**src/rtl/alu_multiword_seq.sv**
```systemverilog
// Multi-word add/sub sequencer: streams W-bit chunks LSB-first through one external ALU.
// Optional signed-overflow output enabled by defining ALU_SEQ_OVF_EN.
module alu_multiword_seq #(
    parameter int W = 32,
    parameter int N = 4
) (
    input  logic           clk,
    input  logic           rst,
    input  logic           start,
    input  logic           op_sub,
    input  logic           cin,
    input  logic [N*W-1:0] a_in,
    input  logic [N*W-1:0] b_in,
    output logic           busy,
    output logic           done,
    output logic [N*W-1:0] sum,
    output logic           c_out,
    output logic [W-1:0]   alu_a,
    output logic [W-1:0]   alu_b,
    output logic [2:0]     alu_op,
    output logic           alu_c_in,
    input  logic [W-1:0]   alu_result,
    input  logic           alu_c_out
`ifdef ALU_SEQ_OVF_EN
    ,
    output logic           ovf
`endif
);

    localparam int KW = $clog2(N);
    localparam logic [KW-1:0] K_LAST = KW'(N - 1);

    typedef enum logic [1:0] {
        IDLE,
        RUN,
        DONE
    } state_t;

    state_t         state_q, state_d;
    logic [KW-1:0]  k_q, k_d;
    logic [N*W-1:0] a_q, a_d;
    logic [N*W-1:0] b_q, b_d;
    logic           carry_q, carry_d;
    logic [N*W-1:0] sum_q, sum_d;
    logic           c_out_q, c_out_d;
    logic           done_q, done_d;
`ifdef ALU_SEQ_OVF_EN
    logic           ovf_q, ovf_d;
`endif

    always_comb begin
        state_d = state_q;
        k_d     = k_q;
        a_d     = a_q;
        b_d     = b_q;
        carry_d = carry_q;
        sum_d   = sum_q;
        c_out_d = c_out_q;
        done_d  = 1'b0;
`ifdef ALU_SEQ_OVF_EN
        ovf_d   = ovf_q;
`endif
        unique case (state_q)
            IDLE: begin
                if (start) begin
                    // SUB is A + ~B + 1 so the carry chains cleanly across chunks
                    a_d     = a_in;
                    b_d     = op_sub ? ~b_in : b_in;
                    carry_d = op_sub | cin;
                    k_d     = '0;
                    state_d = RUN;
                end
            end
            RUN: begin
                sum_d[int'(k_q)*W +: W] = alu_result;
                carry_d = alu_c_out;
                if (k_q == K_LAST) begin
                    c_out_d = alu_c_out;
`ifdef ALU_SEQ_OVF_EN
                    ovf_d = (a_q[N*W-1] ^ alu_result[W-1])
                          & (b_q[N*W-1] ^ alu_result[W-1]);
`endif
                    k_d     = '0;
                    done_d  = 1'b1;
                    state_d = DONE;
                end else begin
                    k_d = k_q + 1'b1;
                end
            end
            DONE: begin
                state_d = IDLE;
            end
            default: begin
                state_d = IDLE;
            end
        endcase
    end

    always_ff @(posedge clk or posedge rst) begin
        if (rst) begin
            state_q <= IDLE;
            k_q     <= '0;
            a_q     <= '0;
            b_q     <= '0;
            carry_q <= 1'b0;
            sum_q   <= '0;
            c_out_q <= 1'b0;
            done_q  <= 1'b0;
`ifdef ALU_SEQ_OVF_EN
            ovf_q   <= 1'b0;
`endif
        end else begin
            state_q <= state_d;
            k_q     <= k_d;
            a_q     <= a_d;
            b_q     <= b_d;
            carry_q <= carry_d;
            sum_q   <= sum_d;
            c_out_q <= c_out_d;
            done_q  <= done_d;
`ifdef ALU_SEQ_OVF_EN
            ovf_q   <= ovf_d;
`endif
        end
    end

    always_comb begin
        alu_a    = '0;
        alu_b    = '0;
        alu_c_in = 1'b0;
        if (state_q == RUN) begin
            alu_a    = a_q[int'(k_q)*W +: W];
            alu_b    = b_q[int'(k_q)*W +: W];
            alu_c_in = carry_q;
        end
    end

    assign alu_op = 3'b010;
    assign busy   = (state_q != IDLE);
    assign done   = done_q;
    assign sum    = sum_q;
    assign c_out  = c_out_q;
`ifdef ALU_SEQ_OVF_EN
    assign ovf    = ovf_q;
`endif

endmodule

```
**config.mk**
```make
export PLATFORM = asap7
export DESIGN_NAME = alu_multiword_seq
export DESIGN_NICKNAME = d
export VERILOG_FILES = /design/src/rtl/alu_multiword_seq.sv
export SDC_FILE = /design/constraint.sdc
export NUM_CORES = 1
export LEC_CHECK = 0
export ABC_AREA = 1
export ABC_CLOCK_PERIOD_IN_PS = 755
export BUFFER_PORTS_ARGS = -buffer_cell BUFx2_ASAP7_75t_R
export CAP_MARGIN = 20
export CORE_ASPECT_RATIO = 1.1
export CORE_UTILIZATION = 50
export CORNER = BC
export DETAILED_ROUTE_END_ITERATION = 10
export GPL_TIMING_DRIVEN = 1
export PLACE_DENSITY = 0.76
export SYNTH_ARGS = -nofsm -noshare
export SYNTH_HDL_FRONTEND = slang
export SYNTH_SLANG_ARGS = --single-unit
```
**constraint.sdc**
```tcl
# times in ps, capacitances in fF
create_clock -name clk -period 755 [get_ports clk]
set_input_delay 37.75 -clock clk [delete_from_list [all_inputs] [get_ports clk]]
set_output_delay 37.75 -clock clk [all_outputs]
set_load 1 [all_outputs]
```
# Word-level counts from Yosys, hierarchy flattened

Index checks and enable logic that the tools add are counted.

Bits in registers: 391
Input bits: 294
Output and inout port bits: 199
Logic and storage cells: 42

$add $sub $neg: 2
Eq/ne operators: 4
Shift operators: 4
Muxes and demuxes: 15
Bitwise operators: 2
Reductions and logical operators: 7

Operators with widths:

| kind                                                                       | number |
|---|---|
| 128-bit by 8-bit variable part select with 32-bit output                   | 2 |
| 128-bit bitwise mux                                                        | 1 |
| 128-bit 2-to-1 mux                                                         | 1 |
| 128-bit inverter                                                           | 1 |
| 32-bit by 33-bit variable shift with 128-bit output (first input constant) | 1 |
| 32-bit by 33-bit variable part select with 128-bit output                  | 1 |
| 32-bit 2-to-1 mux                                                          | 2 |
| 7-bit negator with 33-bit output                                           | 1 |
| 2-bit 2-to-1 mux                                                           | 4 |
| 2-bit one-hot mux with 2 select lines                                      | 2 |
| 2-bit AND reduction                                                        | 4 |
| 1-bit 2-to-1 mux                                                           | 4 |
| 2-bit != test (second input constant)                                      | 2 |
| 2-bit nonzero test                                                         | 2 |
| 2-bit by 1-bit adder with 2-bit output (second input constant)             | 1 |
| 2-bit by 1-bit equality test with 1-bit output (second input constant)     | 1 |
| 2-bit equality test (second input constant)                                | 1 |
| 2-bit logical NOT                                                          | 1 |
| 1-bit one-hot mux with 2 select lines                                      | 1 |
| 1-bit bitwise OR                                                           | 1 |

# Longest topological paths before layout

Gate-level depths: netlist (run 1).

Depth after elaboration: 3
Gate-level depth with buffers: 7
Gate-level depth less buffers: 5

# Least setup slack after synthesis (run 1)

OpenSTA, ideal clock, no wires.

Path kind: register to output
From: register state_q[0]
To: output alu_a[0]
Data arrival time: 154.5 ps
Data required time: 717.2 ps
Setup slack: 562.7 ps
Cell stages (with the launch flop): 6
Path buffers: 2
Cell sequence: DFFASRHQNx1 > INVx1 > NAND2x1 > BUFx3 > BUFx2 > AOI21x1

Word-level cells in the longest chain between the ends: 2

Ends and longest elaborated chain:

| element                                        | line | RTL |
|---|---|---|
| start, declared                                | 39   | `state_t state_q, state_d;` |
| start signal, assigned                         | 113  | `state_q <= state_d;` |
| 2-bit by 1-bit equality test with 1-bit output | 131  | `if (state_q == RUN) begin` |
| 32-bit 2-to-1 mux                              | 131  |  |
| end, declared                                  | 18   | `output logic [W-1:0] alu_a,` |

Every way passes these cells.

# Worst setup path after layout (run 1)

From: register state_q[1]
To: register a_q[15]

Word-level cells in the longest chain between the ends: 2

Ends and longest elaborated chain:

| element                       | line | RTL |
|---|---|---|
| 2-bit logical NOT             | 63   | `unique case (state_q)` |
| 2-bit AND reduction (no line) | --   |  |
| end signal, assigned          | 103  | `a_q <= '0;` |
| end signal, assigned          | 115  | `a_q <= a_d;` |
| end, declared                 | 41   | `logic [N*W-1:0] a_q, a_d;` |

Every way passes these cells.
A chain may end at the register's enable or synchronous reset.

==> results of run 1 <==
-- routing by layer --
layer	track usage, %	part of all wire, %
M2	29.4	32
M3	28.0	51
M4	3.03	13
M5	3.30	4.1
M6	0	0
M7	0	0
-- final cells by class --
class / instances / share of cell area, %
Clock buffer: 31 / 1.81
Clock inverter: 5 / 0.0905
Inverter: 302 / 3.08
Multi-Input combinational cell: 1437 / 36.7
Sequential cell: 391 / 34.1
Tap cell: 200 / 1.34
Tie cell: 394 / 3.96
Timing Repair Buffer: 1105 / 19.0
-- cells by family after synthesis --
group,share of synthesized area (%)
AO/OA/AOI/OAI,25.8
XOR/XNOR,6.13
buffers and inverters,8.15
flip-flops,44.2
other,0.0261
AND/OR/NAND/NOR,15.6
-- synthesized netlist by cell type --
cell | number | share of area (%)
NAND3x1 | 33 | 1.6
BUFx6f | 1 | 0.044
INVx1 | 300 | 3.9
AO21x1 | 1 | 0.026
AND2x2 | 2 | 0.052
NAND2x1 | 201 | 5.2
BUFx4f | 1 | 0.035
TIEHIx1 | 1 | 0.013
NAND2x2 | 3 | 0.13
BUFx5 | 1 | 0.035
XNOR2x2 | 128 | 6.1
OAI21x1 | 644 | 22
AOI21x1 | 97 | 3.4
OR2x2 | 2 | 0.052
NOR2x1 | 323 | 8.4
BUFx3 | 48 | 1.3
NOR2x2 | 3 | 0.13
TIELOx1 | 1 | 0.013
DFFASRHQNx1 | 391 | 44
INVx2 | 2 | 0.035
BUFx2 | 130 | 2.8
-- stage by stage --
step | hold slack (ps) | power (W)
after global routing | 1.43 | 0.00491
after floorplan | 38.2 | 0.00359
final | 4.01 | 0.00475
after global placement | 39.0 | 0.00406
after detailed placement | 39.3 | 0.00410
after CTS | 0.293 | 0.00473
-- registers in the layout (all words and copies together), names as in the netlist --
| signal | count |
|---|---|
| a_q | 128 |
| b_q | 128 |
| c_out | 1 |
| carry_q | 1 |
| done | 1 |
| k_q | 2 |
| state_q | 2 |
| sum | 128 |
-- power by group through the flow --
stage               clock (W)  sequential, W  combinational (W)
detailed placement          0        0.00163            0.00248
CTS                  0.000570        0.00161            0.00255
floorplan                   0        0.00160            0.00199
global placement            0        0.00162            0.00244
finish               0.000565        0.00161            0.00258
global route         0.000590        0.00163            0.00269
-- timing repair --
item / in CTS / in global routing
resized for setup: 0 / 0
hold buffers: 588 / 2
hold endpoints to repair: 388 / 6
-- how the worst max path moves through the flow --
stage                from  endpoint
2_1_floorplan         rst    a_q[0]
3_3_place_gp   state_q[1]  a_q[109]
6_report       state_q[1]   a_q[15]
4_1_cts        state_q[1]   a_q[17]
5_1_grt        state_q[1]   a_q[15]
3_5_place_dp   state_q[1]   a_q[17]
-- worst register-to-register path, stage by stage (launching register included) --
cell and delay [ps]:
DFFASRHQNx1 62, NAND2x2 80, NOR2x2 151, BUFx6f 75, BUFx3 98, NAND2x1 48
OAI21x1 14
==> metrics, run 1 <==
outcome=finished with violations; failing checks=slew limit; Final #Nets=3946; Die W=26.7 um; CTS Buffer Depth=3; Antenna Cells=0; worst flop-to-flop path endpoint=a_q[15]; CP max stage cell=NOR2x2; flop2flop setup slack=213 ps; average size of a mapped cell=0.145 sq um; CTS H-tree depth=1; Overflow after GRT=0; Worst R2R Path Depth=6; Sw Ratio=45.1%; Synth cell types=21; most common cell after layout, fill and taps aside=BUFx2; pin count of the biggest net entering global routing=160; final instance area=435 sq um; worst hold start=a_in[104]; DR DRC count=0; post-CTS setup buffers=0; Sw Pwr=0.00214 W; DR WL M3=4340 um; Die ar.=778 sq um; Max-slew headroom=-9.55%; synth warn=1; hold depth=5; synthesized area=335 sq um; post-synthesis sequential area ratio=44.2%; wire length on M2=2680 um; WP depth=6; DR WL/cell=2.19 um; Reg power frac=33.9%; Crit Path Class=reg -> reg; Initial Utilization=50.4%; WP buf/inv=2; TritonCTS Buffers=21; RR Startpoint=state_q[1]; CP Cell Sequence=NAND2x2 > NOR2x2 > BUFx6f > BUFx3 > NAND2x1 > OAI21x1; GPL Wtd Cong=0.574; Hold Crit Endpoint=a_q[104]; PD cells=10900 nW/um^2; multi-input logic area=159 sq um; vias=26060; gate family responsible for the most delay along the worst path=simple AND/OR/NAND/NOR gates; die height=29.1 um; Leak=202 nW; Layout Skew=7.57 ps; I/O pins=493; crit path capture type=flop; post-route setup TNS=0 ps; CP arrival=599 ps; worst slack, placed=273 ps; Max Fclk=1850 MHz; fin crit share=71.8%; layout cell share with drive strength beyond 1=35.1%; Combinational Power Share=54.2%; register area=148 sq um; Core Rows=100; CTS tree=built; Worst-Skew Late Latency=70 ps; cell internal pwr=0.00261 W; final setup violation count=0; Synth Register Bits=391; routed wire length=8470 um; shortest period the worst path allows=542 ps; fin cells=3865; DR pass1 iterations=4; post-route worst setup slack=213 ps; Hold Vio Cnt, Final=0; area grow syn2layout=29.8%; Final HPWL DP=5440 um; clk slew on worst S/H paths=16 ps; clk root buf=BUFx8; Port Buffers=489; crit start category=flop; Layout fillers=2929; clock sinks=391; 1st-iter DRT viols=543; CP max FO=86; vias per inst=6.74; vias in the first global route=25115; Final Util=65.4%; RSZ-0062 raised after global routing=no; Max IR drop VDD=0.00402 V; CP Data Required Time=812 ps; routed length on M4=1100 um; Syn Inst Count=2313; remaining antenna violation count after routing=0; Slew Limit Fails=95; most frequent cells in the layout=1081 x BUFx2, 644 x OAI21x1, 392 x TIEHIx1, 391 x DFFASRHQNx1, 323 x NOR2x1; Critical Path Max Stage Delay=102 ps; worst slew pin tran=351 ps; global-route wire length before repair=13300 um; Post-DP Area=383 sq um; max cap viols=0; Core Area=665 sq um; worst hold path class=in -> reg; # placed instances=3238; Tot GR Track Use=13.1%; power share of the clock group=11.9%
(Power assumes the default switching activity.)
==> run 2, diff against run 1 <==
Settings changed: ABC_AREA 1 to 0, ABC_CLOCK_PERIOD_IN_PS 755 to 530, PLACE_DENSITY 0.76 to 0.74.
Clock period 755 ps to 530 ps, I/O delays scaled along.
==> run 2 against run 1 <==
Effect of this change:
- non-clock buffer count up 189
- sequential power up 48%
- largest cell class is now sequential cells
- synthesized area down 9.7%
- global-route usage down 0.47 points
- first-iteration DRC count up 15%
- the run still ends with slew limit unresolved
- critical endpoint is now alu_a[27]
- combinational power up 42%
- critical path depth down 1
==> metrics, run 2 <==
outcome=finished with violations; failing checks=slew limit; register area=148 sq um; worst flop-to-flop path endpoint=a_q[101]; Syn Inst Count=2048; flop2flop setup slack=143 ps; CTS Buffer Depth=3; Yosys top cell by area=DFFASRHQNx1; 1st-iter DRT viols=626; I/O pins=493; Die W=25.5 um; most frequent cells in the layout=1272 x BUFx2, 418 x NAND2x1, 392 x TIEHIx1, 391 x DFFASRHQNx1, 355 x OA21x2; crit path capture type=primary output; Port Buffers=489; vias=24770; layout cell share with drive strength beyond 1=54.8%; Synth cell types=23; synth warn=1; post-CTS setup buffers=0; clk root buf=BUFx8; RR Startpoint=state_q[0]; multi-input logic area=127 sq um; Worst setup startpoint=k_q[0]; shortest period the worst path allows=401 ps; post-route setup TNS=0 ps; Max IR drop VDD=0.00508 V; most common cell after layout, fill and taps aside=BUFx2; routing usage on M4=3.46%; DR DRC count=0; Crit Path Class=reg -> out; Final #Nets=3900; PD cells=16600 nW/um^2; share of flip-flops with an asynchronous set or reset=100%; clock sinks=391; max cap viols=0; Critical Path Sink=alu_a[27]; synthesized area=302 sq um; TritonCTS Buffers=21; CTS H-tree depth=1; Leak=216 nW; Slew Limit Fails=59; final setup violation count=0; Worst R2R Path Depth=6; remaining antenna violation count after routing=0; Synth Register Bits=391; area grow syn2layout=36.9%; Core Rows=95; Tot GR Track Use=12.6%; Critical Path Max Stage Delay=63 ps; post-synthesis sequential area ratio=49.0%; GRT M3 Usage=25.8%; top post-synthesis cells by area=DFFASRHQNx1 49%, NAND2x1 12%, OA21x2 12%; gate family responsible for the most delay along the worst path=buffers and inverters; WP depth=5; Layout fillers=2588; Hold Vio Cnt, Final=0; GPL Wtd Cong=0.597; CP arrival=374 ps; fin cells=3809; Max Fclk=2500 MHz; WP buf/inv=3; worst hold path class=in -> reg; CP max stage cell=DFFASRHQNx1; Final HPWL DP=4840 um; Most Used Layer, Global Route=M2; pin count of the biggest net entering global routing=143; RSZ-0062 raised after global routing=no; vias in the first global route=22465; CP max FO=87; DR pass1 iterations=4; CP Data Required Time=503 ps; clk slew on worst S/H paths=15 ps; fin crit share=75.6%; routed wire length=7890 um; Core Area=600 sq um; crit start category=flop; most common cell in the netlist=NAND2x1; Max-slew headroom=-22.3%; post-synth top area share=49.0%; Layout Skew=4.35 ps; commonest register cell after synthesis=DFFASRHQNx1; CP Cell Sequence=BUFx6f > BUFx16f > OA211x2 > OA21x2 > BUFx2; average size of a mapped cell=0.148 sq um; DR WL/cell=2.07 um; die height=27.8 um; Initial Utilization=50.4%; Worst-Skew Late Latency=67 ps; Antenna Cells=0; synth cell count leaders=418 x NAND2x1, 391 x DFFASRHQNx1, 355 x OA21x2, 264 x INVx1; Die ar.=707 sq um; Overflow after GRT=0; M2 Use GR=29.5%; worst slew pin tran=391 ps; vias per inst=6.50; # placed instances=2990; global-route wire length before repair=11700 um; CTS tree=built
run 2: changes by cell type after synthesis, sizes merged, moves of 96 or more:
cell / previous run / this run
OAI21: 644 / 2
XOR2: 0 / 128
NOR2: 326 / 65
AO21: 1 / 97
AOI21: 97 / 0
OA21: 0 / 355
OA211: 0 / 128
XNOR2: 128 / 0
NAND2: 204 / 418
run 2: worst min path at each step:
stage                        startpoint       end  slack, ps  depth (start not counted)
after floorplan           alu_result[4]  sum[100]         29                          1
after global placement         a_in[80]   a_q[80]         43                          2
after detailed placement      a_in[109]  a_q[109]         43                          2
after CTS                      b_in[45]   b_q[45]        -16                          3
after global routing           b_in[99]   b_q[99]       0.05                          4
final                          b_in[37]   b_q[37]          4                          4
run 2: metal layers:
layer | vias to the layer above | wire [um]
M7 | - | 0
M6 | 0 | 0
M5 | 0 | 337
M4 | 305 | 1080
M3 | 1982 | 3930
M2 | 13300 | 2530
M1 | 9183 | -
run 2: final cells by class:
type	count	share of cell area, %
tie	394	4.16
sequential	391	35.8
inverter	267	2.85
clock inverter	6	0.127
clock buffer	30	1.91
multi-input combinational	1237	30.6
tap	190	1.34
timing repair buffer	1294	23.2
run 2: cell families (layout without fill, tap and decap cells):
kind of cell	count (synthesis)	count (layout)	share of synthesized area, %
AO/OA/AOI/OAI	584	584	19.9
AND/OR/NAND/NOR	525	525	15.2
buffers and inverters	418	1597	9.09
other	2	394	0.0289
flip-flops	391	391	49.0
XOR/XNOR	128	128	6.79
run 2: worst register-to-register path, stage by stage (launching register included):
cell	delay, ps
DFFASRHQNx1	59
INVx2	16
OR3x4	51
BUFx6f	46
NAND2x1	167
OA21x2	22
BUFx2	13
run 2: timing repair:
action	in CTS	in global routing
hold buffers	607	175
endpoints found under the hold margin	438	143
gates resized for setup	0	0
setup endpoints to repair	0	0
run 2: metrics by stage:
stage	instance area [sq um]	total power (W)	util, %	hold slack [ps]	worst slack [ps]
global placement	348	0.00558	58.0	42.9	192
floorplan	320	0.00503	-	29.4	132
CTS	401	0.00676	66.8	-16.5	177
detailed placement	348	0.00560	58.1	43.0	190
global route	414	0.00707	69.0	0.0497	143
finish	414	0.00687	69.0	3.53	129
run 2: power breakdown:
part / switching [W] / total (W) / leakage, nW / internal (W)
combinational: 0.00156 / 0.00367 / 160 / 0.00211
sequential: 0.000426 / 0.00238 / 47.3 / 0.00196
clock: 0.000391 / 0.000816 / 8.18 / 0.000424
total: 0.00238 / 0.00687 / 216 / 0.00449
